Note: the PDK is modified. The flow below ran on IHP SG13G2 with a modified .lib file, in which the cells' delays, pin capacitances and power were randomly rescaled. The results are therefore not those of the original IHP SG13G2. The other PDK files (.lef, .gds, wire RC) are unchanged.

File: config.mk
export PLATFORM = ihp-sg13g2
export DESIGN_NAME = player_move_ctrl
export DESIGN_NICKNAME = d
export VERILOG_FILES = /design/src/rtl/game_pkg.sv /design/src/rtl/tick_gen.sv /design/src/rtl/player_move_ctrl.sv
export SDC_FILE = /design/constraint.sdc
export NUM_CORES = 1
export LEC_CHECK = 0
export BUFFER_PORTS_ARGS = -buffer_cell sg13g2_buf_2
export CAP_MARGIN = 20
export CORE_MARGIN = 35
export CORE_UTILIZATION = 35
export CTS_CLUSTER_SIZE = 5
export DETAILED_ROUTE_END_ITERATION = 10
export LIB_FILES = /design/modified/sg13g2_stdcell_typ_1p20V_25C.lib
export SYNTH_ARGS = -nofsm -noshare
export SYNTH_HDL_FRONTEND = slang
export SYNTH_SLANG_ARGS = --single-unit
File: constraint.sdc
create_clock -name clk -period 3.75 [get_ports clk]
set_input_delay 0.1875 -clock clk [delete_from_list [all_inputs] [get_ports clk]]
set_output_delay 0.1875 -clock clk [all_outputs]
set_load 0.02 [all_outputs]
File: src/rtl/game_pkg.sv
// Shared encodings for the player movement block: game states, directions, key bits.
package game_pkg;

   typedef enum logic [1:0] {
      ST_IDLE  = 2'd0,
      ST_RUN   = 2'd1,
      ST_PAUSE = 2'd2,
      ST_OVER  = 2'd3
   } game_state_t;

   typedef enum logic [1:0] {
      DIR_UP    = 2'd0,
      DIR_DOWN  = 2'd1,
      DIR_LEFT  = 2'd2,
      DIR_RIGHT = 2'd3
   } dir_t;

   localparam int KEY_UP    = 4;
   localparam int KEY_DOWN  = 3;
   localparam int KEY_LEFT  = 2;
   localparam int KEY_RIGHT = 1;
   localparam int KEY_START = 0;

   function automatic logic is_onehot5(input logic [4:0] v);
      return (v != 5'd0) && ((v & (v - 5'd1)) == 5'd0);
   endfunction

   // Opposite directions differ only in bit 0 with the encoding above.
   function automatic logic is_reversal(input dir_t a, input dir_t b);
      return (a ^ b) == 2'b01;
   endfunction

endpackage

File: src/rtl/tick_gen.sv
// Move-rate divider: counts 0..TICK_DIV-1 while run is high, holds otherwise,
// clear forces zero. tick marks the last count of a period while running.
module tick_gen #(
   parameter int TICK_DIV = 5_000_000
) (
   input  logic clk,
   input  logic rst_n,
   input  logic run,
   input  logic clear,
   output logic tick
);

   localparam int CW = (TICK_DIV > 2) ? $clog2(TICK_DIV) : 1;
   localparam logic [CW-1:0] LAST = CW'(TICK_DIV - 1);

   logic [CW-1:0] tick_cnt;

   assign tick = run && (tick_cnt == LAST);

   always_ff @(posedge clk or negedge rst_n) begin
      if (!rst_n) begin
         tick_cnt <= '0;
      end else if (clear) begin
         tick_cnt <= '0;
      end else if (run) begin
         tick_cnt <= (tick_cnt == LAST) ? '0 : tick_cnt + 1'b1;
      end
   end

endmodule

File: src/rtl/player_move_ctrl.sv
// Game-state FSM, direction register and grid position stepping for the player cell.
// Define PLAYER_WRAP_EN to wrap at grid edges instead of ending the game.
module player_move_ctrl
   import game_pkg::*;
#(
   parameter int  GRID_W   = 32,
   parameter int  GRID_H   = 24,
   parameter int  TICK_DIV = 5_000_000,
   localparam int XW       = $clog2(GRID_W),
   localparam int YW       = $clog2(GRID_H)
) (
   input  logic          clk,
   input  logic          rst_n,
   input  logic [4:0]    key_cmd,
   output logic [XW-1:0] pos_x,
   output logic [YW-1:0] pos_y,
   output logic [1:0]    dir,
   output logic [1:0]    game_state,
   output logic          move_pulse,
   output logic          game_over
);

`ifdef PLAYER_WRAP_EN
   localparam bit WRAP_EN = 1'b1;
`else
   localparam bit WRAP_EN = 1'b0;
`endif

   localparam logic [XW-1:0] X_MAX = XW'(GRID_W - 1);
   localparam logic [YW-1:0] Y_MAX = YW'(GRID_H - 1);
   localparam logic [XW-1:0] X_CTR = XW'(GRID_W / 2);
   localparam logic [YW-1:0] Y_CTR = YW'(GRID_H / 2);

   game_state_t   state_q;
   dir_t          dir_q;
   dir_t          dir_req;
   logic [4:0]    cmd_q;
   logic          new_cmd, start_cmd, dir_cmd;
   logic          tick, at_wall;
   logic [XW-1:0] nx;
   logic [YW-1:0] ny;

   assign dir        = dir_q;
   assign game_state = state_q;

   // A held key differs from cmd_q only on its first cycle.
   assign new_cmd   = (key_cmd != cmd_q) && is_onehot5(key_cmd);
   assign start_cmd = new_cmd && key_cmd[KEY_START];
   assign dir_cmd   = new_cmd && !key_cmd[KEY_START];

   always_comb begin
      dir_req = DIR_RIGHT;
      if (key_cmd[KEY_UP])        dir_req = DIR_UP;
      else if (key_cmd[KEY_DOWN]) dir_req = DIR_DOWN;
      else if (key_cmd[KEY_LEFT]) dir_req = DIR_LEFT;
   end

   // Next cell in the current direction; at_wall flags a step off the grid,
   // in which case nx/ny hold the wrapped-around cell.
   always_comb begin
      nx      = pos_x;
      ny      = pos_y;
      at_wall = 1'b0;
      case (dir_q)
         DIR_UP: begin
            if (pos_y == '0) begin at_wall = 1'b1; ny = Y_MAX; end
            else ny = pos_y - 1'b1;
         end
         DIR_DOWN: begin
            if (pos_y == Y_MAX) begin at_wall = 1'b1; ny = '0; end
            else ny = pos_y + 1'b1;
         end
         DIR_LEFT: begin
            if (pos_x == '0) begin at_wall = 1'b1; nx = X_MAX; end
            else nx = pos_x - 1'b1;
         end
         default: begin
            if (pos_x == X_MAX) begin at_wall = 1'b1; nx = '0; end
            else nx = pos_x + 1'b1;
         end
      endcase
   end

   tick_gen #(.TICK_DIV(TICK_DIV)) u_tick_gen (
      .clk   (clk),
      .rst_n (rst_n),
      .run   (state_q == ST_RUN),
      .clear ((state_q == ST_IDLE) || (state_q == ST_OVER)),
      .tick  (tick)
   );

   always_ff @(posedge clk or negedge rst_n) begin
      if (!rst_n) begin
         state_q    <= ST_IDLE;
         dir_q      <= DIR_RIGHT;
         pos_x      <= X_CTR;
         pos_y      <= Y_CTR;
         cmd_q      <= '0;
         move_pulse <= 1'b0;
         game_over  <= 1'b0;
      end else begin
         cmd_q      <= key_cmd;
         move_pulse <= 1'b0;
         if (start_cmd) begin
            case (state_q)
               ST_IDLE:  state_q <= ST_RUN;
               ST_RUN:   state_q <= ST_PAUSE;
               ST_PAUSE: state_q <= ST_RUN;
               default: begin
                  state_q   <= ST_RUN;
                  pos_x     <= X_CTR;
                  pos_y     <= Y_CTR;
                  dir_q     <= DIR_RIGHT;
                  game_over <= 1'b0;
               end
            endcase
         end else if (state_q == ST_RUN) begin
            if (dir_cmd && !is_reversal(dir_q, dir_req))
               dir_q <= dir_req;
            if (tick) begin
               if (at_wall && !WRAP_EN) begin
                  state_q   <= ST_OVER;
                  game_over <= 1'b1;
               end else begin
                  pos_x      <= nx;
                  pos_y      <= ny;
                  move_pulse <= 1'b1;
               end
            end
         end
      end
   end

endmodule

File: ihp-sg13g2_excerpts/config.mk
# Some lines of ihp-sg13g2/config.mk
# The design's config.mk overrides what is set with ?=.
export DONT_USE_CELLS += \
sg13g2_lgcp_1 \
sg13g2_sighold \
sg13g2_slgcp_1 \
sg13g2_dfrbp_2
export MIN_ROUTING_LAYER    ?= Metal2
export MAX_ROUTING_LAYER    ?= Metal5
File: ihp-sg13g2_excerpts/tech.lef
# Some lines of ihp-sg13g2/lef/sg13g2_tech.lef
LAYER Metal1
  TYPE ROUTING ;
  DIRECTION HORIZONTAL ;
  PITCH 0.42 ;
  WIDTH 0.16 ;
END Metal1
LAYER Metal2
  TYPE ROUTING ;
  DIRECTION VERTICAL ;
  PITCH 0.48 ;
  WIDTH 0.20 ;
END Metal2
LAYER Metal3
  TYPE ROUTING ;
  DIRECTION HORIZONTAL ;
  PITCH 0.42 ;
  WIDTH 0.20 ;
END Metal3
LAYER Metal4
  TYPE ROUTING ;
  DIRECTION VERTICAL ;
  PITCH 0.48 ;
  WIDTH 0.20 ;
END Metal4
LAYER Metal5
  TYPE ROUTING ;
  DIRECTION HORIZONTAL ;
  PITCH 0.42 ;
  WIDTH 0.20 ;
END Metal5
# Some lines of ihp-sg13g2/lef/sg13g2_stdcell.lef
SITE CoreSite
  CLASS CORE ;
  SIZE 0.48 BY 3.78 ;
END CoreSite
File: ihp-sg13g2_excerpts/setRC.tcl
# Some lines of ihp-sg13g2/setRC.tcl
# Resistance in kohm and capacitance in pF, per um of wire. Final timing uses extracted values instead.
set_layer_rc -layer Metal2 -resistance 2.53519E-03 -capacitance 1.69121E-04
set_layer_rc -layer Metal3 -resistance 1.54329E-03 -capacitance 1.82832E-04
set_layer_rc -layer Metal4 -resistance 6.31424E-04 -capacitance 1.66454E-04
set_layer_rc -layer Metal5 -resistance 6.84051E-04 -capacitance 8.57431E-05
set_wire_rc -signal -resistance 2.07259E-03 -capacitance 1.73072E-04
set_wire_rc -clock -resistance 2.48603E-03 -capacitance 1.44812E-04
File: ihp-sg13g2_excerpts/modified/cells.lib
/* modified .lib (not the original values) */
/* An excerpt, not the whole library; the values are the modified ones that the flow read. It holds,
   for a selection of cell families, the type with the most total area after synthesis (run 1). It
   also covers part of the worst setup path after layout (run 1). Delay tables are given for some
   arcs of that path, cut to the rows and columns near its slews and loads. Of an arc's conditions,
   only those that set its delay on the path are kept. The other tables are samples, cut to their
   first index points. Other cells, attributes and tables are omitted. */
/* /design/modified/sg13g2_stdcell_typ_1p20V_25C.lib (modified) */
library (sg13g2_stdcell_typ_1p20V_25C) {
  delay_model : table_lookup;
  capacitive_load_unit (1,pf);
  leakage_power_unit : "1pW";
  time_unit : "1ns";
  voltage_unit : "1V";
  input_threshold_pct_fall : 50;
  input_threshold_pct_rise : 50;
  nom_voltage : 1.2;
  output_threshold_pct_fall : 50;
  output_threshold_pct_rise : 50;
  slew_lower_threshold_pct_fall : 20;
  slew_lower_threshold_pct_rise : 20;
  slew_upper_threshold_pct_fall : 80;
  slew_upper_threshold_pct_rise : 80;
  power_lut_template (POWER_7x7ds1) {
    variable_1 : input_transition_time;
    variable_2 : total_output_net_capacitance;
  }
  lu_table_template (TIMING_DELAY_7x7ds1) {
    variable_1 : input_net_transition;
    variable_2 : total_output_net_capacitance;
  }
  power_lut_template (passive_POWER_7x1ds1) {
    variable_1 : input_transition_time;
  }
  cell (sg13g2_a21o_1) {
    area : 12.7008;
    cell_leakage_power : 153.547;
    pin (X) {
      direction : "output";
      function : "((A1*A2)+B1)";
      timing () {
        related_pin : "A1";
        timing_sense : positive_unate;
        timing_type : combinational;
        cell_rise (TIMING_DELAY_7x7ds1) {
          index_1 ("0.0186, 0.0966");
          index_2 ("0.001, 0.0234, 0.039");
          values ( \
            "0.113076, 0.212044, 0.273662", \
            "0.1633, 0.262443, 0.324031" \
          );
        }
      }
    }
    pin (A1) {
      direction : "input";
      capacitance : 0.00195666;
      rise_capacitance : 0.00195119;
      fall_capacitance : 0.00196214;
    }
    pin (A2) {
      direction : "input";
      capacitance : 0.00202128;
      rise_capacitance : 0.002053;
      fall_capacitance : 0.00198956;
    }
    pin (B1) {
      direction : "input";
      capacitance : 0.00189477;
      rise_capacitance : 0.00194109;
      fall_capacitance : 0.00184846;
    }
  }
  cell (sg13g2_and2_1) {
    area : 9.072;
    cell_leakage_power : 222.928;
    pin (X) {
      direction : "output";
      function : "(A*B)";
      timing () {
        related_pin : "A";
        timing_sense : positive_unate;
        timing_type : combinational;
        cell_rise (TIMING_DELAY_7x7ds1) {
          index_1 ("0.0186, 0.0966");
          index_2 ("0.001, 0.0234");
          values ( \
            "0.0543639, 0.110767", \
            "0.0807595, 0.137961" \
          );
        }
      }
    }
    pin (A) {
      direction : "input";
      capacitance : 0.00203405;
      rise_capacitance : 0.0020355;
      fall_capacitance : 0.00203259;
    }
    pin (B) {
      direction : "input";
      capacitance : 0.0020289;
      rise_capacitance : 0.0020716;
      fall_capacitance : 0.00198619;
    }
  }
  cell (sg13g2_buf_1) {
    area : 7.2576;
    cell_leakage_power : 110.317;
    pin (X) {
      direction : "output";
      function : "A";
      timing () {
        related_pin : "A";
        timing_sense : positive_unate;
        timing_type : combinational;
        cell_rise (TIMING_DELAY_7x7ds1) {
          index_1 ("0.0186, 0.0966");
          index_2 ("0.001, 0.0234");
          values ( \
            "0.0457248, 0.10609", \
            "0.0763364, 0.13729" \
          );
        }
      }
    }
    pin (A) {
      direction : "input";
      capacitance : 0.00194652;
      rise_capacitance : 0.00197175;
      fall_capacitance : 0.00192128;
    }
  }
  cell (sg13g2_dfrbpq_1) {
    area : 48.9888;
    cell_leakage_power : 546.252;
    pin (Q) {
      direction : "output";
      function : "IQ";
      timing () {
        related_pin : "CLK";
        timing_sense : non_unate;
        timing_type : rising_edge;
        cell_rise (TIMING_DELAY_7x7ds1) {
          index_1 ("0.0186, 0.0966");
          index_2 ("0.001, 0.0234");
          values ( \
            "0.200079, 0.283592", \
            "0.24817, 0.332419" \
          );
        }
      }
    }
    pin (CLK) {
      direction : "input";
      capacitance : 0.00271429;
      rise_capacitance : 0.00290996;
      fall_capacitance : 0.002486;
      internal_power () {
        rise_power (passive_POWER_7x1ds1) {
          index_1 ("0.0186, 0.0966");
          values ( \
            "0.0153551, 0.0148181" \
          );
        }
      }
    }
    pin (D) {
      direction : "input";
      capacitance : 0.00139123;
      rise_capacitance : 0.00138134;
      fall_capacitance : 0.00140113;
    }
    pin (RESET_B) {
      direction : "input";
      capacitance : 0.00498493;
      rise_capacitance : 0.00499466;
      fall_capacitance : 0.00497681;
    }
    ff (IQ,IQN) {
      clear : "RESET_B'";
      clocked_on : "CLK";
      next_state : "D";
    }
  }
  cell (sg13g2_inv_1) {
    area : 5.4432;
    cell_leakage_power : 104.585;
    pin (Y) {
      direction : "output";
      function : "!(A)";
      timing () {
        related_pin : "A";
        timing_sense : negative_unate;
        timing_type : combinational;
        cell_rise (TIMING_DELAY_7x7ds1) {
          index_1 ("0.0186, 0.0966");
          index_2 ("0.001, 0.0234");
          values ( \
            "0.0189195, 0.0781051", \
            "0.0366467, 0.117189" \
          );
        }
      }
    }
    pin (A) {
      direction : "input";
      capacitance : 0.00229396;
      rise_capacitance : 0.00233536;
      fall_capacitance : 0.00225257;
    }
  }
  cell (sg13g2_mux2_1) {
    area : 18.144;
    cell_leakage_power : 440.947;
    pin (X) {
      direction : "output";
      function : "(!S*A0)+(S*A1)";
      timing () {
        related_pin : "A0";
        timing_sense : positive_unate;
        timing_type : combinational;
        cell_rise (TIMING_DELAY_7x7ds1) {
          index_1 ("0.0186, 0.0966");
          index_2 ("0.001, 0.0234, 0.039");
          values ( \
            "0.0964255, 0.182619, 0.236797", \
            "0.13977, 0.226369, 0.280665" \
          );
        }
      }
      internal_power () {
        related_pin : "S";
        rise_power (POWER_7x7ds1) {
          index_1 ("0.0186, 0.0966, 0.174");
          index_2 ("0.001, 0.0234, 0.039");
          values ( \
            "0.0084414, 0.00879535, 0.00882093", \
            "0.00835645, 0.00869246, 0.00874677", \
            "0.00832743, 0.0085976, 0.00865489" \
          );
        }
      }
    }
    pin (A0) {
      direction : "input";
      capacitance : 0.00211322;
      rise_capacitance : 0.00214549;
      fall_capacitance : 0.00208094;
    }
    pin (A1) {
      direction : "input";
      capacitance : 0.0021923;
      rise_capacitance : 0.00222444;
      fall_capacitance : 0.00216016;
    }
    pin (S) {
      direction : "input";
      capacitance : 0.00383824;
      rise_capacitance : 0.00387341;
      fall_capacitance : 0.00380306;
    }
  }
  cell (sg13g2_nand2_1) {
    area : 7.2576;
    cell_leakage_power : 126.743;
    pin (Y) {
      direction : "output";
      function : "!(A*B)";
    }
    pin (A) {
      direction : "input";
      capacitance : 0.00187585;
      rise_capacitance : 0.00190297;
      fall_capacitance : 0.00184874;
    }
    pin (B) {
      direction : "input";
      capacitance : 0.00193578;
      rise_capacitance : 0.00201242;
      fall_capacitance : 0.00185913;
    }
  }
  cell (sg13g2_nand4_1) {
    area : 10.8864;
    pin (Y) {
      direction : "output";
      function : "!(A*B*C*D)";
      timing () {
        related_pin : "B";
        timing_sense : negative_unate;
        timing_type : combinational;
        cell_fall (TIMING_DELAY_7x7ds1) {
          index_1 ("0.0966, 0.174");
          index_2 ("0.001, 0.0234, 0.039");
          values ( \
            "0.140802, 0.407776, 0.586031", \
            "0.167527, 0.451813, 0.631378" \
          );
        }
      }
      timing () {
        related_pin : "C";
        timing_sense : negative_unate;
        timing_type : combinational;
        cell_fall (TIMING_DELAY_7x7ds1) {
          index_1 ("0.0966, 0.174, 0.3294");
          index_2 ("0.001, 0.0234");
          values ( \
            "0.152018, 0.416298", \
            "0.178006, 0.454097", \
            "0.216394, 0.521987" \
          );
        }
      }
      timing () {
        related_pin : "D";
        timing_sense : negative_unate;
        timing_type : combinational;
        cell_fall (TIMING_DELAY_7x7ds1) {
          index_1 ("0.0186, 0.0966");
          index_2 ("0.001, 0.0234");
          values ( \
            "0.120287, 0.378291", \
            "0.157751, 0.420478" \
          );
        }
      }
    }
    pin (A) {
      direction : "input";
      capacitance : 0.00186617;
      rise_capacitance : 0.00188661;
      fall_capacitance : 0.00184573;
    }
    pin (B) {
      direction : "input";
      capacitance : 0.00195672;
      rise_capacitance : 0.00201954;
      fall_capacitance : 0.0018939;
    }
    pin (C) {
      direction : "input";
      capacitance : 0.0019689;
      rise_capacitance : 0.00203997;
      fall_capacitance : 0.00189782;
    }
    pin (D) {
      direction : "input";
      capacitance : 0.00194957;
      rise_capacitance : 0.00202883;
      fall_capacitance : 0.00187032;
    }
  }
  cell (sg13g2_nor2_2) {
    area : 10.8864;
    pin (Y) {
      direction : "output";
      function : "!(A+B)";
      timing () {
        related_pin : "B";
        timing_sense : negative_unate;
        timing_type : combinational;
        cell_rise (TIMING_DELAY_7x7ds1) {
          index_1 ("0.3294, 0.6408, 1.263");
          index_2 ("0.001, 0.0234, 0.039");
          values ( \
            "0.060666, 0.161948, 0.210683", \
            "0.0758575, 0.210551, 0.27407", \
            "0.0958594, 0.273711, 0.359081" \
          );
        }
      }
    }
    pin (A) {
      direction : "input";
      capacitance : 0.00493282;
      rise_capacitance : 0.00489396;
      fall_capacitance : 0.00497168;
    }
    pin (B) {
      direction : "input";
      capacitance : 0.00476367;
      rise_capacitance : 0.00488845;
      fall_capacitance : 0.00463888;
    }
  }
  cell (sg13g2_nor4_1) {
    area : 10.8864;
    cell_leakage_power : 94.7737;
    pin (Y) {
      direction : "output";
      function : "!(A+B+C+D)";
    }
    pin (A) {
      direction : "input";
      capacitance : 0.00253874;
      rise_capacitance : 0.00250954;
      fall_capacitance : 0.00256793;
    }
    pin (B) {
      direction : "input";
      capacitance : 0.00255255;
      rise_capacitance : 0.00254479;
      fall_capacitance : 0.0025603;
    }
    pin (C) {
      direction : "input";
      capacitance : 0.00252648;
      rise_capacitance : 0.00253824;
      fall_capacitance : 0.00251471;
    }
    pin (D) {
      direction : "input";
      capacitance : 0.0024077;
      rise_capacitance : 0.00248579;
      fall_capacitance : 0.00232962;
    }
  }
  cell (sg13g2_nor4_2) {
    area : 21.7728;
    pin (Y) {
      direction : "output";
      function : "!(A+B+C+D)";
      timing () {
        related_pin : "A";
        timing_sense : negative_unate;
        timing_type : combinational;
        cell_rise (TIMING_DELAY_7x7ds1) {
          index_1 ("0.174, 0.3294, 0.6408");
          index_2 ("0.001, 0.0468");
          values ( \
            "0.121118, 0.341007", \
            "0.13899, 0.368119", \
            "0.159766, 0.413684" \
          );
        }
      }
    }
    pin (A) {
      direction : "input";
      capacitance : 0.00489505;
      rise_capacitance : 0.0048385;
      fall_capacitance : 0.00495159;
    }
    pin (B) {
      direction : "input";
      capacitance : 0.00485959;
      rise_capacitance : 0.00484484;
      fall_capacitance : 0.00487432;
    }
    pin (C) {
      direction : "input";
      capacitance : 0.00482125;
      rise_capacitance : 0.00484513;
      fall_capacitance : 0.00479737;
    }
    pin (D) {
      direction : "input";
      capacitance : 0.00470387;
      rise_capacitance : 0.00486088;
      fall_capacitance : 0.00454687;
    }
  }
  cell (sg13g2_o21ai_1) {
    area : 9.072;
    cell_leakage_power : 169.698;
    pin (Y) {
      direction : "output";
      function : "!((A1+A2)*B1)";
      timing () {
        related_pin : "B1";
        timing_sense : negative_unate;
        timing_type : combinational;
        when : "(!A1 * A2)";
        cell_rise (TIMING_DELAY_7x7ds1) {
          index_1 ("0.0966, 0.174");
          index_2 ("0.001, 0.0234, 0.039");
          values ( \
            "0.0539914, 0.159036, 0.216735", \
            "0.0675133, 0.198126, 0.260551" \
          );
        }
      }
      internal_power () {
        related_pin : "B1";
        rise_power (POWER_7x7ds1) {
          index_1 ("0.0186, 0.0966, 0.174");
          index_2 ("0.001, 0.0234");
          values ( \
            "0.00179519, 0.00233957", \
            "0.00163261, 0.00208938", \
            "0.00178979, 0.00193604" \
          );
        }
      }
    }
    pin (A1) {
      direction : "input";
      capacitance : 0.00252866;
      rise_capacitance : 0.00259813;
      fall_capacitance : 0.00245919;
    }
    pin (A2) {
      direction : "input";
      capacitance : 0.00250545;
      rise_capacitance : 0.00264566;
      fall_capacitance : 0.00236525;
    }
    pin (B1) {
      direction : "input";
      capacitance : 0.00240722;
      rise_capacitance : 0.00247472;
      fall_capacitance : 0.00233973;
    }
  }
  cell (sg13g2_or3_1) {
    area : 12.7008;
    cell_leakage_power : 181.665;
    pin (X) {
      direction : "output";
      function : "(A+B+C)";
      timing () {
        related_pin : "A";
        timing_sense : positive_unate;
        timing_type : combinational;
        cell_rise (TIMING_DELAY_7x7ds1) {
          index_1 ("0.0186, 0.0966");
          index_2 ("0.001, 0.0234, 0.039");
          values ( \
            "0.0658475, 0.134841, 0.179425", \
            "0.107551, 0.176947, 0.22149" \
          );
        }
      }
    }
    pin (A) {
      direction : "input";
      capacitance : 0.0022051;
      rise_capacitance : 0.00221409;
      fall_capacitance : 0.00219611;
    }
    pin (B) {
      direction : "input";
      capacitance : 0.00214849;
      rise_capacitance : 0.00217972;
      fall_capacitance : 0.00211725;
    }
    pin (C) {
      direction : "input";
      capacitance : 0.00204262;
      rise_capacitance : 0.00212448;
      fall_capacitance : 0.00196076;
    }
  }
  cell (sg13g2_xor2_1) {
    area : 14.5152;
    cell_leakage_power : 267.985;
    pin (X) {
      direction : "output";
      function : "(A^B)";
      timing () {
        related_pin : "A";
        timing_sense : non_unate;
        timing_type : combinational;
        cell_rise (TIMING_DELAY_7x7ds1) {
          index_1 ("0.0186, 0.0966, 0.174");
          index_2 ("0.001, 0.0234");
          values ( \
            "0.062837, 0.204014", \
            "0.0934534, 0.239431", \
            "0.11219, 0.269244" \
          );
        }
      }
    }
    pin (A) {
      direction : "input";
      capacitance : 0.00396424;
      rise_capacitance : 0.00401142;
      fall_capacitance : 0.00391705;
    }
    pin (B) {
      direction : "input";
      capacitance : 0.00354357;
      rise_capacitance : 0.00359957;
      fall_capacitance : 0.00348757;
    }
  }
}
(results with the modified .lib)
---- Cells and area after synthesis (run 1), for the excerpt's cell types ----
instances and area
  library cell                   number  area of all instances (µm²)
  dfrbpq_1                       44      2155.5
  o21ai_1                        43      390.1
  mux2_1                         10      181.4
  a21o_1                         14      177.8
  nand2_1                        24      174.2
  nor4_1                         15      163.3
  and2_1                         16      145.2
  xor2_1                         9       130.6
  inv_1                          18      98.0
  nand4_1                        9       98.0
  buf_1                          10      72.6
  nor4_2                         3       65.3
  or3_1                          4       50.8
  nor2_2                         2       21.8
  types not in the excerpt (17)  101     996.1
  all cells                      322     4920.6

---- Cell delays on the worst setup path of the routed design (run 1) ----
Loads are pin plus wire capacitance. Wire resistance can move a delay away from a plain table lookup.
launch
  path type ............................... register to register
  clock arrival at the launching flip-flop .. 0.2019 ns
arc by arc
  library cell  arc       edges         wire delay to the input (ns)  input transition (ns)  load (pF)  cell delay (ns)  output arrival (ns)
  dfrbpq_1      CLK -> Q  rise -> rise  0.0000                        0.0418                 0.0222     0.2934           0.4953
  nand4_1       B -> Y    rise -> fall  0.0002                        0.1242                 0.0240     0.4306           0.9260
  nor4_2        A -> Y    fall -> rise  0.0003                        0.4174                 0.0216     0.2511           1.1774
  nand4_1       C -> Y    rise -> fall  0.0003                        0.1975                 0.0194     0.4144           1.5921
  nor2_2        B -> Y    fall -> rise  0.0002                        0.3627                 0.0073     0.0917           1.6840
  nand4_1       D -> Y    rise -> fall  0.0001                        0.0772                 0.0029     0.1704           1.8544
  o21ai_1       B1 -> Y   fall -> rise  0.0000                        0.1326                 0.0016     0.0633           1.9178
end of the path
  arrival time ............................ 1.9178 ns
  data required time ...................... 3.7882 ns
  setup slack ............................. 1.8704 ns

(results with the modified .lib)
==> reports/qor.csv, run 1 <==
stage,metric,value,unit
run_status,outcome,"complete, no violations",
cts,"CTS clk-pin slew, worst paths",0.04,ns
detailed_routing,number of DRC markers after the initial detailed-route iteration,124,
setup_path,FF-to-FF End,u_tick_gen.tick_cnt[21]$_DFFE_PN0P_,
sta,clock skew,0.006350,ns
finish,Layout area overhead,8.702,%
synth,register bit count reported by yosys,44,
cts,Hold Buf Count CTS,0,
detailed_routing,Via density,6.777,
detailed_routing,First-pass DRT Iterations,4,
power,Sw Share,22.57,%
global_routing,wire length of the first global-routing pass,15330,µm
setup_path,Critical Path Fanout Max,7,
worst_hold_path,Hold Path Stages,1,
cts,"Gates resized, CTS repair",0,
synth,syn_nets,329,
cts,Root Driver,buf_4,
die,# Taps,0,
finish,share of cells above drive strength 1,11.26,%
setup_path,R2R Setup Slk,1.87,ns
cts,CTS tree,built,
power,maximum vdd ir drop,4396,µV
sta,fmax,532.0,MHz
setup_path,r2r startpoint,u_tick_gen.tick_cnt[0]$_DFFE_PN0P_,
setup_path,"Largest delay share family, worst path",simple AND/OR/NAND/NOR gates,
finish,Ant. Diodes,0,
die,Die Y,188.6,µm
cts,# Post-CTS Setup Buffers,0,
sta,Least-Margin Pin Slew,0.4447,ns
setup_path,crit path buf inv count,0,
setup_path,worst-case reg-to-reg path depth,6,
die,die area,35560,µm²
sta,RSZ-0062 raised after global routing,no,
setup_path,Critical Path AT,1.92,ns
synth,synthesized area,4921,µm²
cts,Worst-Skew Late Latency,0.20,ns
synth,largest area contributor in the synthesized netlist,dfrbpq_1,
power,combinational share of power,23.4,%
synth,post-synthesis sequential area ratio,43.81,%
synth,top cell type's share of synthesized area,43.81,%
detailed_routing,DR DRC count,0,
sta,setup TNS,0,ns
global_routing,GRT Overall Usage,3.630,%
sta,Final Hold Vio Count,0,
finish,Layout Nets,369,
flow_run,max cap viols,0,
cts,Max H-tree Level,3,
sta,max_slew headroom,82.26,%
cts,maximum clock insertion buffer count,2,
cts,cts bufs inserted,9,
sta,Slew Limit Fails,0,
worst_hold_path,Hold Path End,cmd_q[0]$_DFF_PN0_,
finish,"Core Util, Final",39.95,%
synth,"top cells by area, synth","dfrbpq_1 44%, o21ai_1 7.9%, mux2_1 3.7%",
sta,fin crit share,50.12,%
sta,hold slack,0.1013,ns
synth,Synth Area per Inst,15.28,µm²
power,Power Internal,1.316,mW
power,Clock power frac,14.8,%
setup_path,data required time of the critical path,3.79,ns
worst_hold_path,worst min path class,input port to flip-flop,
worst_hold_path,startpoint of the worst hold path,key_cmd[0],
cts,CTS Sinks,44,
place,HPWL Detailed,7168,µm
global_routing,vias in the first global route,2449,
detailed_routing,post-route ant nets,0,
power,share of power burned in registers,61.8,%
detailed_routing,wire per inst,26.14,µm
synth,number of distinct library cells after synthesis,31,
sta,minimum clock period after layout,1.880,ns
finish,Fill cells,848,
place,GPL Wtd Cong,0.4939,
power,P per Cell Area,318.0,nW/µm²
setup_path,worst setup path class,flip-flop to flip-flop,
detailed_routing,vias post-DR,2467,
setup_path,most frequent CP cell,nand4_1,
die,Initial Util,36.75,%
setup_path,CP Cell Sequence,nand4_1 > nor4_2 > nand4_1 > nor2_2 > nand4_1 > o21ai_1,
die,# IOs,23,
detailed_routing,DRT Wirelength,9514,µm
sta,Final setup viols,0,
setup_path,CP Launch Type,flip-flop,
die,core region area,13390,µm²
die,Core Rows,30,
synth,Synth Instances,322,
synth,main flop type after synthesis,dfrbpq_1,
global_routing,largest net degree at the start of global routing,9,
setup_path,CP Capture Type,flip-flop,
power,net load switching power,384.0,µW
setup_path,crit path launch,u_tick_gen.tick_cnt[0]$_DFFE_PN0P_,
die,Die X,188.6,µm
sta,max-fanout violation count,0,
place,I/O Buffers,22,
global_routing,initial antenna violation count,0,
setup_path,Crit path largest cell delay,0.43,ns
power,Leak,999.8,nW
global_routing,total grt overflow,0,
setup_path,CP max stage cell,nand4_1,
synth,Ys Warns,1,
==> metal layers <==
layer / vias up / part of all wire, % / GRT usage [%] / wire length [µm]
Metal2: 1135 / 53 / 8.913 / 5034
Metal3: 55 / 45 / 5.912 / 4256
Metal1: 1275 / - / - / -
Metal4: 2 / 2.2 / 0 / 208
Metal5: - / 0.15 / 0 / 14
==> layout by cell type (no fill, tap or decap), drive strengths merged <==
| master | Yosys | layout |
|---|---|---|
| or2 | 3 | 3 |
| mux2 | 10 | 10 |
| nand4 | 9 | 9 |
| nor2b | 8 | 8 |
| nand3b | 4 | 4 |
| and4 | 4 | 4 |
| a21oi | 18 | 18 |
| nand3 | 18 | 18 |
| xor2 | 9 | 9 |
| nor4 | 18 | 18 |
| nand2 | 24 | 24 |
| o21ai | 43 | 43 |
| nor3 | 14 | 14 |
| inv | 18 | 18 |
| a21o | 14 | 14 |
| and3 | 3 | 3 |
| or4 | 3 | 3 |
| a22oi | 1 | 1 |
| nor2 | 12 | 12 |
| xnor2 | 2 | 2 |
| dfrbpq | 44 | 44 |
| buf | 13 | 55 |
| and2 | 16 | 16 |
| a221oi | 2 | 2 |
| or3 | 4 | 4 |
| nand2b | 8 | 8 |
==> stage by stage <==
stage                     area, µm²  total power, mW  std cells  setup WS [ns]
after global placement         5160            1.451        351          1.963
after floorplan                4921            1.318        322          2.218
final                          5349            1.701        364          1.870
after CTS                      5349            1.709        364          1.891
after global routing           5349            1.782        364          1.638
after detailed placement       5160            1.459        351          1.928
==> worst max-delay path by stage <==
stage	to	slack [ns]	cells after the start
5_1_grt	u_tick_gen.tick_cnt[21]$_DFFE_PN0P_	1.64	6
2_1_floorplan	u_tick_gen.tick_cnt[21]$_DFFE_PN0P_	2.22	6
4_1_cts	u_tick_gen.tick_cnt[21]$_DFFE_PN0P_	1.89	6
3_3_place_gp	u_tick_gen.tick_cnt[19]$_DFFE_PN0P_	1.96	6
3_5_place_dp	u_tick_gen.tick_cnt[21]$_DFFE_PN0P_	1.93	6
6_report	u_tick_gen.tick_cnt[21]$_DFFE_PN0P_	1.87	6
==> cells by family (layout without fill, tap and decap cells) <==
kind of cell / count (synthesis) / after routing / synth area share [%]
buffers and inverters: 31 / 73 / 4.130
and+or+nand+nor: 148 / 148 / 29.35
DFF: 44 / 44 / 43.81
muxes: 10 / 10 / 3.687
AOI/OAI and AO/OA: 78 / 78 / 15.78
xor gates and xnor gates: 11 / 11 / 3.245
==> power by group through the flow <==
stage	Sequential [mW]	Combinational, mW	Clock, mW
floorplan	1.06	0.256	0
global placement	1.06	0.393	0
detailed placement	1.06	0.398	0
CTS	1.05	0.401	0.258
global route	1.06	0.447	0.277
finish	1.05	0.399	0.251
==> flip-flops by register name, summed over array words and instances (netlist names) <==
register / cells
cmd_q: 5
dir: 2
game_over: 1
game_state: 2
move_pulse: 1
pos_x: 5
pos_y: 5
u_tick_gen.tick_cnt: 23
==> cells in the mapped netlist, drive strengths merged, types with 9 or more instances <==
library cell  number
and2              16
nor2              12
nand2             24
buf               13
mux2              10
nor3              14
a21oi             18
inv               18
a21o              14
nor4              18
o21ai             43
xor2               9
dfrbpq            44
nand3             18
nand4              9
==> area by class of cell <==
class                      count  area [µm²]  share of cell area, %
multi-input combinational    247        2562                  47.90
sequential                    44        2156                  40.30
timing repair buffer          42       344.7                  6.445
clock buffer                  13       188.7                  3.528
inverter                      18       97.98                  1.832
(Power assumes the default switching activity.)
==> inputs of run 2 (changes only) <==
- clock period: 3.75 -> 1.95 ns (I/O delays scaled with it)
(results with the modified .lib)
==> run 2 against run 1 <==
  * Power up 93%
  * Final cell count rose by 3.8%
  * Worst hold slack improved by 0.0066 ns
  * Critical endpoint is now pos_x[4]$_DFFE_PN1P_
  * Critical path type is now input port to flip-flop
  * Sequential share of layout area shrank 1.0 points
==> reports/qor.csv, run 2 (same netlist as run 1, synthesis figures left out) <==
stage,metric,value,unit,change
power,Leak,981.9,nW,was 999.8 nW
sta,max_slew headroom,86.51,%,was 82.26%
detailed_routing,uppermost layer routed,Metal4,,was Metal5
detailed_routing,First-pass DRT Iterations,4,,unchanged
setup_path,worst setup path class,input port to flip-flop,,was flip-flop to flip-flop
die,# IOs,23,,unchanged
sta,hold slack,0.1079,ns,was 0.1013 ns
setup_path,Critical Path AT,1.76,ns,was 1.92 ns
sta,setup TNS,0,ns,unchanged
worst_hold_path,worst min path class,input port to asynchronous set/reset pin,,was input port to flip-flop
cts,Max H-tree Level,3,,unchanged
power,Sw Share,22.46,%,was 22.57%
sta,fin crit share,86.67,%,
global_routing,GRT Overall Usage,3.756,%,was 3.630%
global_routing,initial antenna violation count,0,,unchanged
finish,number of flip-flops in the largest register,23,,unchanged
detailed_routing,DRT Metal2 WL,5299,µm,was 5034 µm
cts,"CTS clk-pin slew, worst paths",0.04,ns,about the same
global_routing,wire length of the first global-routing pass,15840,µm,"was 15,330 µm"
flow_run,max cap viols,0,,unchanged
power,Tot Pwr,3.281,mW,was 1.701 mW
die,core region area,13390,µm²,unchanged
place,GPL Wtd Cong,0.4938,,was 0.4939
cts,cts bufs inserted,9,,unchanged
detailed_routing,Via density,6.608,,was 6.777
setup_path,CP Capture Type,flip-flop,,unchanged
finish,Ant. Diodes,0,,unchanged
power,Clock power frac,14.7,%,was 14.8%
detailed_routing,wire length on Metal3,4333,µm,was 4256 µm
die,Initial Util,36.75,%,unchanged
detailed_routing,DRT Wirelength,9900,µm,was 9514 µm
place,HPWL Detailed,7363,µm,was 7168 µm
cts,maximum clock insertion buffer count,2,,unchanged
finish,Fill cells,834,,was 848
detailed_routing,DR DRC count,0,,unchanged
cts,"Gates resized, CTS repair",0,,unchanged
die,Core Rows,30,,unchanged
finish,multi-input logic area,2562,µm²,unchanged
detailed_routing,number of DRC markers after the initial detailed-route iteration,109,,was 124
power,net load switching power,737.0,µW,was 384.0 µW
finish,share of cells above drive strength 1,11.11,%,was 11.26%
cts,CTS tree,built,,unchanged
power,share of power burned in registers,61.6,%,was 61.8%
sta,fmax,591.7,MHz,
sta,Final Hold Vio Count,0,,unchanged
global_routing,vias in the first global route,2539,,"was 2,449"
power,Power Internal,2.543,mW,was 1.316 mW
detailed_routing,Metal4 wire len,267,µm,was 208 µm
detailed_routing,wire per inst,26.19,µm,was 26.14 µm
power,P per Cell Area,597.8,nW/µm²,was 318.0 nW/µm²
cts,Root Driver,buf_4,,unchanged
sta,minimum clock period after layout,1.690,ns,
setup_path,Critical Path Fanout Max,7,,unchanged
die,# Taps,0,,unchanged
cts,CTS Sinks,44,,unchanged
power,combinational share of power,23.7,%,was 23.4%
finish,Sequential cell area,2156,µm²,unchanged
power,maximum vdd ir drop,6287,µV,was 4396 µV
global_routing,total grt overflow,0,,unchanged
sta,Final setup viols,0,,unchanged
finish,"Most flops, register",u_tick_gen.tick_cnt,,unchanged
sta,Slew Limit Fails,0,,unchanged
finish,"leading cell type in the layout, fill and taps excluded",dfrbpq_1,,unchanged
finish,most frequent cells in the layout,"44 x dfrbpq_1, 43 x o21ai_1, 29 x buf_1, 24 x nand2_1, 23 x buf_2",,"was 44 x dfrbpq_1, 43 x o21ai_1, 24 x nand2_1, 22 x buf_2, 20 x buf_1"
setup_path,Crit path largest cell delay,0.33,ns,was 0.43 ns
detailed_routing,post-route ant nets,0,,unchanged
finish,Layout Nets,383,,was 369
finish,Layout area overhead,11.54,%,was 8.702%
die,die area,35560,µm²,unchanged
global_routing,largest net degree at the start of global routing,9,,unchanged
sta,clock skew,0.004374,ns,was 0.006350 ns
run_status,outcome,"complete, no violations",,unchanged
die,Die Y,188.6,µm,unchanged
setup_path,CP Cell Sequence,dlygate4sd3_1 > buf_2 > xor2_1 > nor4_1 > a21oi_1 > a21oi_2 > nand3_1 > mux2_1,,was nand4_1 > nor4_2 > nand4_1 > nor2_2 > nand4_1 > o21ai_1
place,I/O Buffers,22,,unchanged
sta,Least-Margin Pin Slew,0.3383,ns,was 0.4447 ns
sta,max-fanout violation count,0,,unchanged
setup_path,CP Launch Type,input port,,was flip-flop
setup_path,CP max stage cell,dlygate4sd3_1,,was nand4_1
die,Die X,188.6,µm,unchanged
sta,RSZ-0062 raised after global routing,no,,unchanged
setup_path,data required time of the critical path,2.02,ns,was 3.79 ns
detailed_routing,vias post-DR,2498,,"was 2,467"
cts,Worst-Skew Late Latency,0.21,ns,was 0.20 ns
## run 2: cell count changes in the layout (fill, tap and decap cells not counted)
cell / delta
dlygate4sd3_1: +4
buf_1: +9
buf_2: +1
## run 2: power groups by stage
stage,combinational (mW),clock [mW],sequential (mW)
2_1_floorplan,0.492,0,2.04
3_3_place_gp,0.765,0,2.03
3_5_place_dp,0.782,0,2.04
4_1_cts,0.786,0.494,2.02
5_1_grt,0.880,0.533,2.03
6_report,0.776,0.483,2.02
## run 2: stage by stage
step,utilization (%),cells,setup slack (ns),area [µm²]
after detailed placement,38.92,358,0.2091,5211
after global placement,38.92,358,0.2914,5211
after CTS,40.45,372,0.1898,5416
final,40.99,378,0.2599,5489
after floorplan,-,322,0.4179,4921
after global routing,40.99,378,0.1127,5489
## run 2: routing by layer
layer / GRT usage, % / vias up
Metal3: 5.988 / 39
Metal5: 0 / -
Metal2: 9.118 / 1153
Metal1: - / 1306
Metal4: 0.2657 / 0
## run 2: timing repair
item	in CTS	in global routing
hold buffers	1	3
endpoints found under the setup margin	0	1
setup buffers	0	3
hold endpoints to repair	1	3
## run 2: final cells by class
cell class                 count  area share [%]
clock buffer                  13           3.438
multi-input combinational    247           46.68
timing repair buffer          56           8.826
inverter                      18           1.785
sequential                    44           39.27
## run 2: worst paths after layout
kind / start / endpoint / slack, ns / cells past startpoint
setup / recovery: key_cmd[1] / pos_x[4]$_DFFE_PN1P_ / 0.26 / 8
hold / removal: rst_n / u_tick_gen.tick_cnt[19]$_DFFE_PN0P_ / 0.11 / 1
setup reg to reg: u_tick_gen.tick_cnt[0]$_DFFE_PN0P_ / pos_x[2]$_DFFE_PN0P_ / 0.29 / 7
hold reg to reg: game_over$_DFFE_PN0P_ / game_over$_DFFE_PN0P_ / 0.37 / 2
max in group asynchronous: rst_n / game_state[0]$_DFFE_PN0P_ / 1.33 / 3
min in group clk: key_cmd[3] / cmd_q[3]$_DFF_PN0_ / 0.12 / 2
## run 2: worst max-delay path: cells and delay by family
family	cells	cell delay (ns)
mux	1	0.21
xor+xnor	1	0.11
compound gates	2	0.55
buf+inv	2	0.42
simple gates	2	0.37
